===== src/rtl/control_pkg.sv =====
// Shared types for the Mini SRC control sequencer: sequencer states, opcodes,
// instruction classes and the control-strobe bundle.
package control_pkg;

  typedef enum logic [3:0] {
    StReset,
    StFetch0,
    StFetch1,
    StFetch2,
    StT3,
    StT4,
    StT5,
    StT6,
    StT7,
    StHalt
  } state_e;

  localparam logic [4:0] OpLd   = 5'b00000;
  localparam logic [4:0] OpLdi  = 5'b00001;
  localparam logic [4:0] OpSt   = 5'b00010;
  localparam logic [4:0] OpAdd  = 5'b00011;
  localparam logic [4:0] OpSub  = 5'b00100;
  localparam logic [4:0] OpAnd  = 5'b00101;
  localparam logic [4:0] OpOr   = 5'b00110;
  localparam logic [4:0] OpRor  = 5'b00111;
  localparam logic [4:0] OpRol  = 5'b01000;
  localparam logic [4:0] OpShr  = 5'b01001;
  localparam logic [4:0] OpShra = 5'b01010;
  localparam logic [4:0] OpShl  = 5'b01011;
  localparam logic [4:0] OpAddi = 5'b01100;
  localparam logic [4:0] OpAndi = 5'b01101;
  localparam logic [4:0] OpOri  = 5'b01110;
  localparam logic [4:0] OpDiv  = 5'b01111;
  localparam logic [4:0] OpMul  = 5'b10000;
  localparam logic [4:0] OpNeg  = 5'b10001;
  localparam logic [4:0] OpNot  = 5'b10010;
  localparam logic [4:0] OpBr   = 5'b10011;
  localparam logic [4:0] OpJr   = 5'b10100;
  localparam logic [4:0] OpJal  = 5'b10101;
  localparam logic [4:0] OpIn   = 5'b10110;
  localparam logic [4:0] OpOut  = 5'b10111;
  localparam logic [4:0] OpMfhi = 5'b11000;
  localparam logic [4:0] OpMflo = 5'b11001;
  localparam logic [4:0] OpNop  = 5'b11010;
  localparam logic [4:0] OpHalt = 5'b11011;

  typedef enum logic [3:0] {
    ClsAlu,
    ClsImm,
    ClsMulDiv,
    ClsUnary,
    ClsLd,
    ClsLdi,
    ClsSt,
    ClsBr,
    ClsJr,
    ClsJal,
    ClsIn,
    ClsOut,
    ClsMfhi,
    ClsMflo,
    ClsNop,
    ClsHalt
  } op_class_e;

  // Bit positions of the ALU-op one-hot.
  localparam int unsigned AluIncPc = 0;
  localparam int unsigned AluAdd   = 1;
  localparam int unsigned AluSub   = 2;
  localparam int unsigned AluMul   = 3;
  localparam int unsigned AluDiv   = 4;
  localparam int unsigned AluShr   = 5;
  localparam int unsigned AluShra  = 6;
  localparam int unsigned AluShl   = 7;
  localparam int unsigned AluRor   = 8;
  localparam int unsigned AluRol   = 9;
  localparam int unsigned AluAnd   = 10;
  localparam int unsigned AluOr    = 11;
  localparam int unsigned AluNeg   = 12;
  localparam int unsigned AluNot   = 13;
  localparam int unsigned AluWidth = 14;

  typedef logic [AluWidth-1:0] alu_op_t;

  typedef struct packed {
    logic    pc_out;
    logic    zlow_out;
    logic    zhigh_out;
    logic    mdr_out;
    logic    lo_out;
    logic    hi_out;
    logic    c_out;
    logic    ba_out;
    logic    r_out;
    logic    rin_out;
    logic    outport_out;
    logic    pc_in;
    logic    ir_in;
    logic    mar_in;
    logic    mdr_in;
    logic    y_in;
    logic    z_in;
    logic    lo_in;
    logic    hi_in;
    logic    r_in;
    logic    ra_in;
    logic    con_in;
    logic    outport_in;
    logic    gra;
    logic    grb;
    logic    grc;
    logic    read;
    logic    write;
    alu_op_t alu;
  } ctrl_t;

endpackage


===== src/rtl/op_class_decode.sv =====
// Opcode to instruction class plus the ALU-op one-hot that class applies.
// Undefined opcodes decode as nop.
module op_class_decode
  import control_pkg::*;
(
  input  logic [4:0] opcode_i,
  output op_class_e  op_class_o,
  output alu_op_t    alu_op_o
);

  always_comb begin
    op_class_o = ClsNop;
    alu_op_o   = '0;
    case (opcode_i)
      OpLd:   begin op_class_o = ClsLd;     alu_op_o[AluAdd]  = 1'b1; end
      OpLdi:  begin op_class_o = ClsLdi;    alu_op_o[AluAdd]  = 1'b1; end
      OpSt:   begin op_class_o = ClsSt;     alu_op_o[AluAdd]  = 1'b1; end
      OpAdd:  begin op_class_o = ClsAlu;    alu_op_o[AluAdd]  = 1'b1; end
      OpSub:  begin op_class_o = ClsAlu;    alu_op_o[AluSub]  = 1'b1; end
      OpAnd:  begin op_class_o = ClsAlu;    alu_op_o[AluAnd]  = 1'b1; end
      OpOr:   begin op_class_o = ClsAlu;    alu_op_o[AluOr]   = 1'b1; end
      OpRor:  begin op_class_o = ClsAlu;    alu_op_o[AluRor]  = 1'b1; end
      OpRol:  begin op_class_o = ClsAlu;    alu_op_o[AluRol]  = 1'b1; end
      OpShr:  begin op_class_o = ClsAlu;    alu_op_o[AluShr]  = 1'b1; end
      OpShra: begin op_class_o = ClsAlu;    alu_op_o[AluShra] = 1'b1; end
      OpShl:  begin op_class_o = ClsAlu;    alu_op_o[AluShl]  = 1'b1; end
      OpAddi: begin op_class_o = ClsImm;    alu_op_o[AluAdd]  = 1'b1; end
      OpAndi: begin op_class_o = ClsImm;    alu_op_o[AluAnd]  = 1'b1; end
      OpOri:  begin op_class_o = ClsImm;    alu_op_o[AluOr]   = 1'b1; end
      OpDiv:  begin op_class_o = ClsMulDiv; alu_op_o[AluDiv]  = 1'b1; end
      OpMul:  begin op_class_o = ClsMulDiv; alu_op_o[AluMul]  = 1'b1; end
      OpNeg:  begin op_class_o = ClsUnary;  alu_op_o[AluNeg]  = 1'b1; end
      OpNot:  begin op_class_o = ClsUnary;  alu_op_o[AluNot]  = 1'b1; end
      OpBr:   begin op_class_o = ClsBr;     alu_op_o[AluAdd]  = 1'b1; end
      OpJr:   op_class_o = ClsJr;
      OpJal:  op_class_o = ClsJal;
      OpIn:   op_class_o = ClsIn;
      OpOut:  op_class_o = ClsOut;
      OpMfhi: op_class_o = ClsMfhi;
      OpMflo: op_class_o = ClsMflo;
      OpHalt: op_class_o = ClsHalt;
      default: op_class_o = ClsNop;
    endcase
  end

endmodule


===== src/rtl/control_unit.sv =====
// Hardwired Mini SRC control sequencer: Moore FSM stepping fetch and per-class
// execute steps, driving each datapath strobe for exactly one cycle per step.
module control_unit
  import control_pkg::*;
(
  input  logic        Clock,
  input  logic        Clear,
  input  logic [31:0] IR,
  input  logic        BranchOut,
  input  logic        Stop,
  output logic        Run,
  output logic        PCout,
  output logic        Zlowout,
  output logic        Zhighout,
  output logic        MDRout,
  output logic        LOout,
  output logic        HIout,
  output logic        Cout,
  output logic        BAout,
  output logic        Rout,
  output logic        RINout,
  output logic        OutPortOut,
  output logic        PCin,
  output logic        IRin,
  output logic        MARin,
  output logic        MDRin,
  output logic        Yin,
  output logic        Zin,
  output logic        LOin,
  output logic        HIin,
  output logic        Rin,
  output logic        RAin,
  output logic        CONin,
  output logic        OutPortIn,
  output logic        Gra,
  output logic        Grb,
  output logic        Grc,
  output logic        Read,
  output logic        Write,
  output logic        IncPC,
  output logic        ADD,
  output logic        SUB,
  output logic        MUL,
  output logic        DIV,
  output logic        SHR,
  output logic        SHRA,
  output logic        SHL,
  output logic        ROR,
  output logic        ROL,
  output logic        AND,
  output logic        OR,
  output logic        NEG,
  output logic        NOT
);

  state_e    state_q, state_d;
  op_class_e op_class;
  alu_op_t   alu_op;
  ctrl_t     ctrl;

  // Only the opcode field matters to the sequencer.
  logic unused_ir;
  assign unused_ir = ^IR[26:0];

  op_class_decode u_decode (
    .opcode_i   (IR[31:27]),
    .op_class_o (op_class),
    .alu_op_o   (alu_op)
  );

  always_ff @(posedge Clock) begin
    if (!Clear) begin
      state_q <= StReset;
    end else begin
      state_q <= state_d;
    end
  end

  always_comb begin
    state_d = state_q;
    ctrl    = '0;
    Run     = (state_q != StReset) && (state_q != StHalt);

    unique case (state_q)
      StReset: state_d = StFetch0;
      StFetch0: begin
        ctrl.pc_out          = 1'b1;
        ctrl.mar_in          = 1'b1;
        ctrl.alu[AluIncPc]   = 1'b1;
        ctrl.z_in            = 1'b1;
        state_d = Stop ? StHalt : StFetch1;
      end
      StFetch1: begin
        ctrl.zlow_out = 1'b1;
        ctrl.pc_in    = 1'b1;
        ctrl.read     = 1'b1;
        ctrl.mdr_in   = 1'b1;
        state_d = StFetch2;
      end
      StFetch2: begin
        ctrl.mdr_out = 1'b1;
        ctrl.ir_in   = 1'b1;
        if (op_class == ClsNop) begin
          state_d = StFetch0;
        end else if (op_class == ClsHalt) begin
          state_d = StHalt;
        end else begin
          state_d = StT3;
        end
      end
      StT3: begin
        unique case (op_class)
          ClsAlu, ClsImm:      begin ctrl.grb = 1'b1; ctrl.r_out = 1'b1; ctrl.y_in = 1'b1; end
          ClsMulDiv:           begin ctrl.gra = 1'b1; ctrl.r_out = 1'b1; ctrl.y_in = 1'b1; end
          ClsUnary: begin
            ctrl.grb = 1'b1; ctrl.r_out = 1'b1; ctrl.alu = alu_op; ctrl.z_in = 1'b1;
          end
          ClsLd, ClsLdi, ClsSt: begin ctrl.grb = 1'b1; ctrl.ba_out = 1'b1; ctrl.y_in = 1'b1; end
          ClsBr:   begin ctrl.gra = 1'b1; ctrl.r_out = 1'b1; ctrl.con_in = 1'b1; end
          ClsJr:   begin ctrl.gra = 1'b1; ctrl.r_out = 1'b1; ctrl.pc_in = 1'b1; end
          ClsJal:  begin ctrl.pc_out = 1'b1; ctrl.ra_in = 1'b1; end
          ClsIn:   begin ctrl.rin_out = 1'b1; ctrl.gra = 1'b1; ctrl.r_in = 1'b1; end
          ClsOut:  begin ctrl.gra = 1'b1; ctrl.r_out = 1'b1; ctrl.outport_in = 1'b1; end
          ClsMfhi: begin ctrl.hi_out = 1'b1; ctrl.gra = 1'b1; ctrl.r_in = 1'b1; end
          ClsMflo: begin ctrl.lo_out = 1'b1; ctrl.gra = 1'b1; ctrl.r_in = 1'b1; end
          default: ;
        endcase
        state_d = (op_class inside {ClsJr, ClsIn, ClsOut, ClsMfhi, ClsMflo}) ? StFetch0 : StT4;
      end
      StT4: begin
        unique case (op_class)
          ClsAlu: begin
            ctrl.grc = 1'b1; ctrl.r_out = 1'b1; ctrl.alu = alu_op; ctrl.z_in = 1'b1;
          end
          ClsImm: begin ctrl.c_out = 1'b1; ctrl.alu = alu_op; ctrl.z_in = 1'b1; end
          ClsMulDiv: begin
            ctrl.grb = 1'b1; ctrl.r_out = 1'b1; ctrl.alu = alu_op; ctrl.z_in = 1'b1;
          end
          ClsUnary: begin ctrl.zlow_out = 1'b1; ctrl.gra = 1'b1; ctrl.r_in = 1'b1; end
          ClsLd, ClsLdi, ClsSt: begin
            ctrl.c_out = 1'b1; ctrl.alu[AluAdd] = 1'b1; ctrl.z_in = 1'b1;
          end
          ClsBr:  begin ctrl.pc_out = 1'b1; ctrl.y_in = 1'b1; end
          ClsJal: begin ctrl.gra = 1'b1; ctrl.r_out = 1'b1; ctrl.pc_in = 1'b1; end
          default: ;
        endcase
        state_d = (op_class inside {ClsUnary, ClsJal}) ? StFetch0 : StT5;
      end
      StT5: begin
        unique case (op_class)
          ClsAlu, ClsImm, ClsLdi: begin
            ctrl.zlow_out = 1'b1; ctrl.gra = 1'b1; ctrl.r_in = 1'b1;
          end
          ClsMulDiv:    begin ctrl.zlow_out = 1'b1; ctrl.lo_in = 1'b1; end
          ClsLd, ClsSt: begin ctrl.zlow_out = 1'b1; ctrl.mar_in = 1'b1; end
          ClsBr: begin ctrl.c_out = 1'b1; ctrl.alu[AluAdd] = 1'b1; ctrl.z_in = 1'b1; end
          default: ;
        endcase
        state_d = (op_class inside {ClsAlu, ClsImm, ClsLdi}) ? StFetch0 : StT6;
      end
      StT6: begin
        unique case (op_class)
          ClsMulDiv: begin ctrl.zhigh_out = 1'b1; ctrl.hi_in = 1'b1; end
          ClsLd:     begin ctrl.read = 1'b1; ctrl.mdr_in = 1'b1; end
          ClsSt:     begin ctrl.gra = 1'b1; ctrl.r_out = 1'b1; ctrl.write = 1'b1; end
          // Branch target was computed in T5; commit it only when CON FF is set.
          ClsBr: begin ctrl.zlow_out = BranchOut; ctrl.pc_in = BranchOut; end
          default: ;
        endcase
        state_d = (op_class == ClsLd) ? StT7 : StFetch0;
      end
      StT7: begin
        ctrl.mdr_out = 1'b1;
        ctrl.gra     = 1'b1;
        ctrl.r_in    = 1'b1;
        state_d = StFetch0;
      end
      StHalt:  state_d = StHalt;
      default: state_d = StReset;
    endcase
  end

  assign PCout      = ctrl.pc_out;
  assign Zlowout    = ctrl.zlow_out;
  assign Zhighout   = ctrl.zhigh_out;
  assign MDRout     = ctrl.mdr_out;
  assign LOout      = ctrl.lo_out;
  assign HIout      = ctrl.hi_out;
  assign Cout       = ctrl.c_out;
  assign BAout      = ctrl.ba_out;
  assign Rout       = ctrl.r_out;
  assign RINout     = ctrl.rin_out;
  assign OutPortOut = ctrl.outport_out;
  assign PCin       = ctrl.pc_in;
  assign IRin       = ctrl.ir_in;
  assign MARin      = ctrl.mar_in;
  assign MDRin      = ctrl.mdr_in;
  assign Yin        = ctrl.y_in;
  assign Zin        = ctrl.z_in;
  assign LOin       = ctrl.lo_in;
  assign HIin       = ctrl.hi_in;
  assign Rin        = ctrl.r_in;
  assign RAin       = ctrl.ra_in;
  assign CONin      = ctrl.con_in;
  assign OutPortIn  = ctrl.outport_in;
  assign Gra        = ctrl.gra;
  assign Grb        = ctrl.grb;
  assign Grc        = ctrl.grc;
  assign Read       = ctrl.read;
  assign Write      = ctrl.write;
  assign IncPC      = ctrl.alu[AluIncPc];
  assign ADD        = ctrl.alu[AluAdd];
  assign SUB        = ctrl.alu[AluSub];
  assign MUL        = ctrl.alu[AluMul];
  assign DIV        = ctrl.alu[AluDiv];
  assign SHR        = ctrl.alu[AluShr];
  assign SHRA       = ctrl.alu[AluShra];
  assign SHL        = ctrl.alu[AluShl];
  assign ROR        = ctrl.alu[AluRor];
  assign ROL        = ctrl.alu[AluRol];
  assign AND        = ctrl.alu[AluAnd];
  assign OR         = ctrl.alu[AluOr];
  assign NEG        = ctrl.alu[AluNeg];
  assign NOT        = ctrl.alu[AluNot];

endmodule


===== config.mk =====
export PLATFORM = asap7
export DESIGN_NAME = control_unit
export DESIGN_NICKNAME = d
export VERILOG_FILES = /design/src/rtl/control_pkg.sv /design/src/rtl/op_class_decode.sv /design/src/rtl/control_unit.sv
export SDC_FILE = /design/constraint.sdc
export NUM_CORES = 1
export LEC_CHECK = 0
export ABC_CLOCK_PERIOD_IN_PS = 690
export BUFFER_PORTS_ARGS = -buffer_cell BUFx4_ASAP7_75t_R
export CORE_UTILIZATION = 40
export CORNER = TC
export DETAILED_ROUTE_END_ITERATION = 7
export PLACE_DENSITY = 0.76
export SETUP_SLACK_MARGIN = 30.0
export SLEW_MARGIN = 25
export SYNTH_ARGS = -nofsm -noshare
export SYNTH_HDL_FRONTEND = slang
export SYNTH_SLANG_ARGS = --single-unit

===== constraint.sdc =====
# times in ps, capacitances in fF
create_clock -name Clock -period 690 [get_ports Clock]
set_clock_uncertainty 5 [all_clocks]
set_input_delay 103.5 -clock Clock [delete_from_list [all_inputs] [get_ports Clock]]
set_output_delay 103.5 -clock Clock [all_outputs]
set_load 5 [all_outputs]

==> results.ini, run 1 <==
[sta]
final.setup.tns_ps=0
post-route-period-util_pct=71.4
fmax_mhz=2030
layout_min_cycle_time_ps=493
finalHoldViolCount=0
setup_viol=0
rsz0062_at_grt=no
maxSlewViolCount=0
whs_ps=102
setup_ws_ps=197
worst_pin_slew_ps=155
slew_headroom_pct=51.7

[synthesis]
synth_top_area_share_pct=14.0
yosys.area.top_type=AND3x1
synthTopCellsByCount=AND3x1 (24), AND2x2 (14), INVx1 (13), AO21x1 (12), OA21x2 (11)
synthMostInstantiatedCell=AND3x1
yosys_warnings=1
synth-main-ff-cell=DFFHQNx1
synth_comb_area_leader=simple AND/OR/NAND/NOR gates
async_reset_ff_share_pct=0
syn_avg_cell_area_um2=0.0999
synth_adder_area_share_pct=0
synth_area_leaders=AND3x1 (14%), AND2x2 (8.2%), DFFHQNx1 (7.8%)
yosys.cell_types.count=30
ys_seq_elements=4
synth_xor_area_share_pct=2.14
syn-num-nets=186
ys_seq_area_share_pct=7.78
synth-simple-area-share_pct=38.6
syn_inst=150
synth_compound_area_share_pct=37.4
syn_area_um2=15.0

[grt]
grt_overflow=0
grt-busiest-layer=M2
m3_usage_pct=16.2
grt_pass1_vias=1526
grt_usage_pct=8.13
m2_usage_pct=17.7
grt_pass1_wl_um=709
grt_util_m4_pct=3.37
grt_max_degree=20

[status]
outcome=complete, no violations

[pwr]
p_sw_share_pct=44.0
power_frac_clock_pct=17.1
switchingPower_w=0.0000189
leakage_nw=22.9
internal-power_w=0.0000239
p_seq_share_pct=22.5
vdd_ir_drop_max_v=0.000451
comb_power_share_pct=60.4
pwr_density_cell_nw_per_um2=2130

[critical_path]
rrSetupSlack_ps=400
worstRegToRegCells=5
cpMaxStageDelayCell=DFFHQNx1
rr_startpoint=state_q[0]
rr_endpoint=state_q[0]
path_cells=NOR2x1 -> AND3x1 -> OA211x2 -> OA21x2 -> OR3x1 -> BUFx4
cp_top_family=flip-flops
slowest_delay_ps=113
crit_fanout=19
required_ps=582
worstPathArrival_ps=384
setup.worst_path.class=reg -> out
cp_num_buf_inv=1
cp-end-kind=primary output
critPathLaunchType=flop

[floorplanning]
ios=79
die_y_um=8.12
core_um2=35.9
start_util_pct=41.7
die_x_um=8.12
fp-row-count=22
dieArea_um2=66.0

[cells_and_area]
fin_area_um2=20.1
drive_above_1_share_pct=50.8
largest_reg_flops=4
layout.nets=225
syn_to_final_growth_pct=34.4
stdcell_count=231
largestRegisters=state_q x4
regMostFlops=state_q
num_antenna_cells=0

[placement]
portBuffers=50
post_dp_cell_area_um2=19.9
dp_slack_ps=226
gp_congestion=0.513
post-place-cells=228
dp_hpwl_um=344

[cts]
cts_buffer_depth=2
cts_made_buffers=3
insertion_delay_ps=35
holdBufCountCts=0
cts.clk_slew.worst_paths_ps=11
clock-root-buffer=BUFx2
cts_tree=built
cts_resized=0
cts_setup_buffers=0
h-tree-depth=1
clock-sinks=4

[hold_path]
hp-class=reg -> reg
hold_path_end=state_q[1]
hp-start=state_q[2]
hold_path_depth=2

[detailed_routing]
drt_iter0_markers=49
drcViolationCount=0
ant_nets=0
routed_via_density=7.25
wl_per_cell_um=1.90
wirelength_um=439
vias=1674
drt_first_pass_iters=4

[flow_run]
drv_cap=0

[stage by stage]
stage | utilization (%) | total power [W]
6_report | 56.1 | 0.0000428
3_5_place_dp | 55.5 | 0.0000355
3_3_place_gp | 55.5 | 0.0000352
4_1_cts | 56.1 | 0.0000427
5_1_grt | 56.1 | 0.0000442
2_1_floorplan | - | 0.0000302
[power groups by stage]
stage	registers (W)	logic (W)	clock network, W
floorplan	0.00000828	0.0000219	0
global placement	0.00000968	0.0000255	0
detailed placement	0.00000971	0.0000258	0
CTS	0.00000960	0.0000258	0.00000732
global route	0.00000970	0.0000267	0.00000774
finish	0.00000965	0.0000259	0.00000732
[cells in the final DEF, fill, tap and decap left out, drive strengths merged]
cell type / synthesis / final
AND3: 25 / 25
AO21: 12 / 12
BUF: 16 / 53
AO22: 1 / 1
XOR2: 2 / 2
OA211: 7 / 7
TIELO: 1 / 1
AO221: 6 / 6
AND2: 16 / 16
INV: 14 / 14
AND4: 7 / 7
OR2: 3 / 3
NAND2: 3 / 3
AND5: 1 / 1
OAI22: 1 / 1
NOR2: 5 / 5
OA21: 11 / 11
AO32: 7 / 7
OAI21: 2 / 2
OR4: 1 / 1
AO222: 1 / 1
OR3: 2 / 2
AOI21: 2 / 2
DFFHQN: 4 / 4
[routing by layer]
metal	part of all wire (%)	wire length [um]	vias to the layer above
M2	35	155	848
M7	0	0	-
M4	13	58	33
M6	0	0	0
M3	47	208	167
M5	3.6	16	0
M1	-	-	626
[worst min-delay path, cell delays in order (launching register included)]
cell	delay, ps
DFFHQNx1	65
AO32x1	31
OA21x2	23
[logic make-up after synthesis]
| family | Yosys count |
|---|---|
| AND/OR/NAND/NOR | 63 |
| other | 1 |
| AO/OA/AOI/OAI | 50 |
| buffers and inverters | 30 |
| flip-flops | 4 |
| XOR/XNOR | 2 |
[cell type report]
cell class	count	area (um2)
fillers	226	15.8
multi-input cells	115	11.7
repair buffers	50	5.10
well taps	44	1.28
flip-flops and latches	4	1.17
inverters	14	0.627
clock buffers	3	0.219
tie cells	1	0.0437
[how the worst max path moves through the flow]
stage | cells past startpoint | slack [ps] | from | end
floorplan | 6 | 296 | IR[28] | Gra
global placement | 7 | 226 | IR[29] | Gra
detailed placement | 7 | 226 | IR[29] | Gra
CTS | 6 | 207 | state_q[0] | Rout
global route | 6 | 189 | state_q[0] | Rout
finish | 6 | 197 | state_q[0] | Rout
Note: power is estimated with default switching activity, not from simulation.
==> run 2: changes to the inputs <==
--- a/config.mk
+++ b/config.mk
@@ -5,12 +5,13 @@
 export SDC_FILE = /design/constraint.sdc
 export NUM_CORES = 1
 export LEC_CHECK = 0
-export ABC_CLOCK_PERIOD_IN_PS = 690
+export ABC_AREA = 1
+export ABC_CLOCK_PERIOD_IN_PS = 440
 export BUFFER_PORTS_ARGS = -buffer_cell BUFx4_ASAP7_75t_R
 export CORE_UTILIZATION = 40
 export CORNER = TC
 export DETAILED_ROUTE_END_ITERATION = 7
-export PLACE_DENSITY = 0.76
+export PLACE_DENSITY = 0.74
 export SETUP_SLACK_MARGIN = 30.0
 export SLEW_MARGIN = 25
 export SYNTH_ARGS = -nofsm -noshare
==> constraint.sdc (replaced) <==
# times in ps, capacitances in fF
create_clock -name Clock -period 440 [get_ports Clock]
set_clock_uncertainty 5 [all_clocks]
set_input_delay 66 -clock Clock [delete_from_list [all_inputs] [get_ports Clock]]
set_output_delay 66 -clock Clock [all_outputs]
set_load 5 [all_outputs]
==> run 2 against run 1 <==
Against the previous run:
- setup slack lost 160 ps
- power grew 56%
- sequential power grew 39%
- non-clock buffer count grew 2
- first-iteration DRC count shrank 35%
- die area grew 24%
- critical path type unchanged
==> results.ini, run 2 <==
[cells_and_area]
drive_above_1_share_pct=41.5  ; -9.3 points
nFillCells=289  ; +28%
layout_common_cells=BUFx4 (50), INVx1 (22), AND3x1 (21)
syn_to_final_growth_pct=28.8
ff_latch_area_um2=1.17  ; unchanged
largest_reg_flops=4  ; unchanged
multi_input_area_um2=16.2  ; +38%
layout.nets=279  ; +24%
final_common_cell=BUFx4
regMostFlops=state_q
largestRegisters=state_q x4
utilization_pct=54.2  ; -1.9 points
num_antenna_cells=0  ; unchanged

[critical_path]
setup.worst_path.class=reg -> out
critPathLaunchType=flop
cp-end-kind=primary output
required_ps=369  ; -213 ps
worstPathArrival_ps=328  ; -56 ps
crit_fanout=8  ; -11

[flow_run]
drv_cap=0  ; unchanged

[floorplanning]
core_um2=47.4  ; +32%
dieArea_um2=82.0  ; +24%
fp-row-count=25  ; +14%
start_util_pct=42.0  ; +0.31 points
die_x_um=9.06  ; +12%
die_y_um=9.06  ; +12%
ios=79  ; unchanged

[synthesis]
async_reset_ff_share_pct=0  ; unchanged
yosys.cell_types.count=29  ; -3.3%
synth_top_area_share_pct=9.66  ; -4.3 points
syn-num-nets=233  ; +25%
synthTopCellsByCount=INVx1 (23), AND3x1 (22), NAND2x1 (20), NOR2x1 (20), AND2x2 (16)
syn_avg_cell_area_um2=0.101  ; +1.2%
synth_comb_area_leader=simple AND/OR/NAND/NOR gates
yosys.area.top_type=AND3x1
synth-simple-area-share_pct=54.5  ; +16 points
synth_area_leaders=AND3x1 (9.7%), NAND2x1 (8.8%), NOR2x1 (8.8%)
ys_seq_elements=4  ; unchanged
synth_xor_area_share_pct=0  ; -2.1 points
syn_inst=197  ; +31%
synthMostInstantiatedCell=INVx1
synth-main-ff-cell=DFFHQNx1
ys_seq_area_share_pct=5.86  ; -1.9 points
synth_compound_area_share_pct=26.6  ; -11 points
yosys_warnings=1  ; unchanged
synth_adder_area_share_pct=0  ; unchanged
syn_area_um2=19.9  ; +33%

[sta]
rsz0062_at_grt=yes
setup_ws_ps=40.6  ; -156 ps
maxSlewViolCount=0  ; unchanged
setup_viol=0  ; unchanged
final.setup.tns_ps=0  ; unchanged
layout_min_cycle_time_ps=399
slew_headroom_pct=76.9  ; +25 points
post-route-period-util_pct=90.8
worst_pin_slew_ps=74.0  ; -80.7 ps
finalHoldViolCount=0  ; unchanged
fmax_mhz=2500

[placement]
gp_congestion=0.516  ; +0.66%
dp_hpwl_um=414  ; +21%
portBuffers=50  ; unchanged
dp_slack_ps=42.4  ; -183 ps

[cts]
clock-root-buffer=BUFx2
cts_buffer_depth=2  ; unchanged
cts_setup_buffers=0  ; unchanged
clock-sinks=4  ; unchanged
h-tree-depth=1  ; unchanged
cts_resized=0  ; unchanged
cts_made_buffers=3  ; unchanged
insertion_delay_ps=34  ; about the same
holdBufCountCts=0  ; unchanged
cts.clk_slew.worst_paths_ps=10  ; about the same
cts_tree=built

[status]
outcome=complete, no violations

[detailed_routing]
m3_length_um=221  ; +6.3%
drt_iter0_markers=32  ; -35%
drcViolationCount=0  ; unchanged
wl_m2_um=182  ; +17%
drt_first_pass_iters=2  ; -2
routed_via_density=6.41  ; -12%
ant_nets=0  ; unchanged
dr_wl_m4_um=53  ; -8.6%
wirelength_um=482  ; +9.8%
wl_per_cell_um=1.66  ; -13%
vias=1865  ; +11%

[grt]
grt_max_degree=14  ; -30%
grt_pass1_vias=1698  ; +11%
grt_usage_pct=7.22  ; -0.91 points
grt_overflow=0  ; unchanged
grt_pass1_wl_um=765  ; +7.9%

[pwr]
internal-power_w=0.0000350  ; +46%
comb_power_share_pct=63.4  ; +3.0 points
p_seq_share_pct=20.1  ; -2.4 points
pwr_density_cell_nw_per_um2=2600  ; +22%
total_power_w=0.0000668  ; +56%
vdd_ir_drop_max_v=0.000718  ; +59%
power_frac_clock_pct=16.5  ; -0.6 points
p_sw_share_pct=47.6  ; +3.5 points
switchingPower_w=0.0000318  ; +68%
leakage_nw=27.6  ; +20%

[hold_path]
hp-class=in -> reg

-- run 2: cell types whose count changed in the layout (fill, tap and decap cells not counted), moves of 6 or more --
cell	delta
AND4x1	-7
NAND2x1	+17
AOI21x1	+13
NOR2x1	+15
INVx1	+9
AO32x1	-6
-- run 2: stage by stage --
| step | instance area, um2 | cells | hold slack (ps) |
|---|---|---|---|
| CTS | 25.6 | 291 | 66.0 |
| global placement | 25.4 | 288 | 102 |
| detailed placement | 25.4 | 288 | 102 |
| floorplan | 19.9 | 197 | 76.2 |
| global route | 25.7 | 291 | 65.9 |
| finish | 25.7 | 291 | 65.8 |
-- run 2: final timing paths --
kind | slack, ps | cells past startpoint | endpoint | from
setup / recovery | 41 | 7 | NOT | state_q[0]
setup reg to reg | 178 | 7 | state_q[0] | state_q[1]
hold reg to reg | 106 | 3 | state_q[0] | state_q[0]
hold / removal | 66 | 4 | state_q[1] | Stop
-- run 2: worst max-delay path: stages, from the launching register on --
cell,delay (ps)
DFFHQNx1,79
NOR2x1,33
AND2x2,39
INVx1,29
AOI21x1,34
OAI21x1,29
NOR2x1,14
BUFx4,34
-- run 2: kinds of logic (layout without fill, tap and decap cells) --
| logic type | count (synthesis) | after routing |
|---|---|---|
| buffers and inverters | 39 | 83 |
| other | 1 | 1 |
| DFF | 4 | 4 |
| and+or+nand+nor | 106 | 106 |
| AOI/OAI and AO/OA | 47 | 47 |
-- run 2: area by class of cell --
| cell class | instances | area share (%) |
|---|---|---|
| clock buffers | 3 | 0.852 |
| tie cells | 1 | 0.170 |
| flip-flops and latches | 4 | 4.55 |
| multi-input cells | 153 | 63.1 |
| repair buffers | 52 | 20.6 |
| well taps | 50 | 5.68 |
| inverters | 28 | 5.11 |
-- run 2: power by group through the flow --
stage	combinational (W)	sequential, W	clock [W]
finish	0.0000424	0.0000134	0.0000111
global route	0.0000441	0.0000134	0.0000116
CTS	0.0000425	0.0000133	0.0000109
detailed placement	0.0000424	0.0000136	0
global placement	0.0000422	0.0000135	0
floorplan	0.0000342	0.0000128	0
-- run 2: metal layers --
metal  global-route usage [%]  up-vias  part of all wire (%)
M7                          0        -                     0
M6                          0        0                     0
M5                       1.89        0                   5.0
M4                       2.17       26                    11
M3                       14.4      122                    46
M2                       16.3      980                    38
M1                          -      737                     -
==> run 3: changes to the inputs <==
--- a/config.mk
+++ b/config.mk
@@ -5,13 +5,12 @@
 export SDC_FILE = /design/constraint.sdc
 export NUM_CORES = 1
 export LEC_CHECK = 0
-export ABC_AREA = 1
 export ABC_CLOCK_PERIOD_IN_PS = 440
 export BUFFER_PORTS_ARGS = -buffer_cell BUFx4_ASAP7_75t_R
 export CORE_UTILIZATION = 40
 export CORNER = TC
 export DETAILED_ROUTE_END_ITERATION = 7
-export PLACE_DENSITY = 0.74
+export PLACE_DENSITY = 0.79
 export SETUP_SLACK_MARGIN = 30.0
 export SLEW_MARGIN = 25
 export SYNTH_ARGS = -nofsm -noshare
==> run 3 against run 2 <==
Against the previous run:
- largest cell class unchanged
- critical path type unchanged
- die area shrank 20%
- count of clock-buffer cells in the layout is the same
- highest routed layer unchanged
- fmax up 0.73%
- core utilization grew 2.4 points
==> results.ini, run 3 (synthesis results as in run 1) <==
[critical_path]
required_ps=369  ; about the same
cpMaxStageDelayCell=DFFHQNx1
worstPathArrival_ps=326  ; -3 ps
cp_num_buf_inv=1  ; -1
path_cells=NOR2x1 -> AND3x1 -> OA211x2 -> OA21x2 -> OR3x1 -> BUFx4
cp_top_family=simple AND/OR/NAND/NOR gates
setup.worst_path.class=reg -> out
cp-end-kind=primary output
crit_fanout=13  ; +5
critPathLaunchType=flop
slowest_delay_ps=73  ; -7 ps

[cts]
clock-root-buffer=BUFx2
cts_buffer_depth=2  ; unchanged
cts_tree=built
cts.clk_slew.worst_paths_ps=10  ; about the same
holdBufCountCts=0  ; unchanged
cts_resized=0  ; unchanged
insertion_delay_ps=34  ; about the same
clock-sinks=4  ; unchanged
h-tree-depth=1  ; unchanged
cts_made_buffers=3  ; unchanged
cts_setup_buffers=0  ; unchanged

[detailed_routing]
drcViolationCount=0  ; unchanged
routed_via_density=7.07  ; +10%
ant_nets=0  ; unchanged
wl_m2_um=154  ; -15%
highest_layer=M5
drt_iter0_markers=57  ; +78%
drt_first_pass_iters=2  ; unchanged
wirelength_um=428  ; -11%
dr_wl_m4_um=57  ; +7.5%
wl_per_cell_um=1.84  ; +11%
m3_length_um=202  ; -8.6%
vias=1647  ; -12%

[sta]
maxSlewViolCount=0  ; unchanged
layout_min_cycle_time_ps=397  ; -2.89 ps
final.setup.tns_ps=0  ; unchanged
post-route-period-util_pct=90.1  ; -0.66 points
rsz0062_at_grt=no
worst_pin_slew_ps=87.7  ; +13.7 ps
setup_viol=0  ; unchanged
setup_ws_ps=43.5  ; +2.89 ps
slew_headroom_pct=72.6  ; -4.3 points
fmax_mhz=2520  ; +0.73%
finalHoldViolCount=0  ; unchanged

[grt]
grt_usage_pct=8.04  ; +0.82 points
grt_pass1_wl_um=710  ; -7.2%
grt_pass1_vias=1530  ; -9.9%
grt_overflow=0  ; unchanged
grt_max_degree=19  ; +5

[floorplanning]
dieArea_um2=66.0  ; -20%
die_y_um=8.12  ; -10%
core_um2=35.9  ; -24%
ios=79  ; unchanged
die_x_um=8.12  ; -10%
fp-row-count=22  ; -12%
start_util_pct=41.7  ; -0.31 points

[placement]
portBuffers=50  ; unchanged
dp_hpwl_um=347  ; -16%
gp_congestion=0.530  ; +2.7%
post-place-cells=230  ; -20%
dp_slack_ps=63.1  ; +20.8 ps

[cells_and_area]
largest_reg_flops=4  ; unchanged
regMostFlops=state_q
stdcell_count=233  ; -20%
layout.nets=227  ; -19%
num_antenna_cells=0  ; unchanged
utilization_pct=56.6  ; +2.4 points
layout_common_cells=BUFx4 (50), AND3x1 (24), AND2x2 (14)
syn_to_final_growth_pct=35.6
drive_above_1_share_pct=51.3  ; +9.8 points
final_common_cell=BUFx4
largestRegisters=state_q x4

[pwr]
total_power_w=0.0000673  ; +0.70%
vdd_ir_drop_max_v=0.000725  ; +0.98%
leakage_nw=23.1  ; -16%
pwr_density_cell_nw_per_um2=3310  ; +27%

[flow_run]
drv_cap=0  ; unchanged

[status]
outcome=complete, no violations

[hold_path]
hp-class=in -> reg

[run 3: stage by stage]
step	area, um2	hold WS, ps
3_3_place_gp	20.1	98.7
2_1_floorplan	15.0	82.8
4_1_cts	20.3	71.9
3_5_place_dp	20.1	101
6_report	20.3	71.7
5_1_grt	20.3	72.4
[run 3: path summary, 6_finish.rpt]
path | end | cells past startpoint | from | slack [ps]
max reg2reg | state_q[0] | 6 | state_q[0] | 181
min reg2reg | state_q[1] | 2 | state_q[2] | 101
min | state_q[2] | 3 | Clear | 72
max | Rout | 6 | state_q[2] | 43
[run 3: report_power, final]
part | internal, W | leakage (nW) | switching (W)
sequential | 0.0000121 | 0.895 | 0.00000136
combinational | 0.0000191 | 22.0 | 0.0000236
clock | 0.00000685 | 0.205 | 0.00000425
total | 0.0000380 | 23.1 | 0.0000292
[run 3: worst register-to-register path, stage delays in order (launching register included)]
cell	delay, ps
DFFHQNx1	54
BUFx3	38
INVx2	31
AND4x1	48
AO221x1	34
AO21x1	17
OA21x2	21
[run 3: final cells by class]
| cell class | count | area, um2 |
|---|---|---|
| fill | 214 | 15.6 |
| multi-input combinational | 115 | 11.7 |
| timing repair buffer | 52 | 5.28 |
| tap | 44 | 1.28 |
| sequential | 4 | 1.17 |
| inverter | 14 | 0.627 |
| clock buffer | 3 | 0.219 |
| tie | 1 | 0.0437 |
[run 3: per-layer routing]
metal  vias to the layer above  global-route usage, %
M1                         630                      -
M2                         846                   18.1
M3                         152                   16.1
M4                          19                   2.68
M5                           0                   1.97
M6                           0                      0
M7                           -                      0
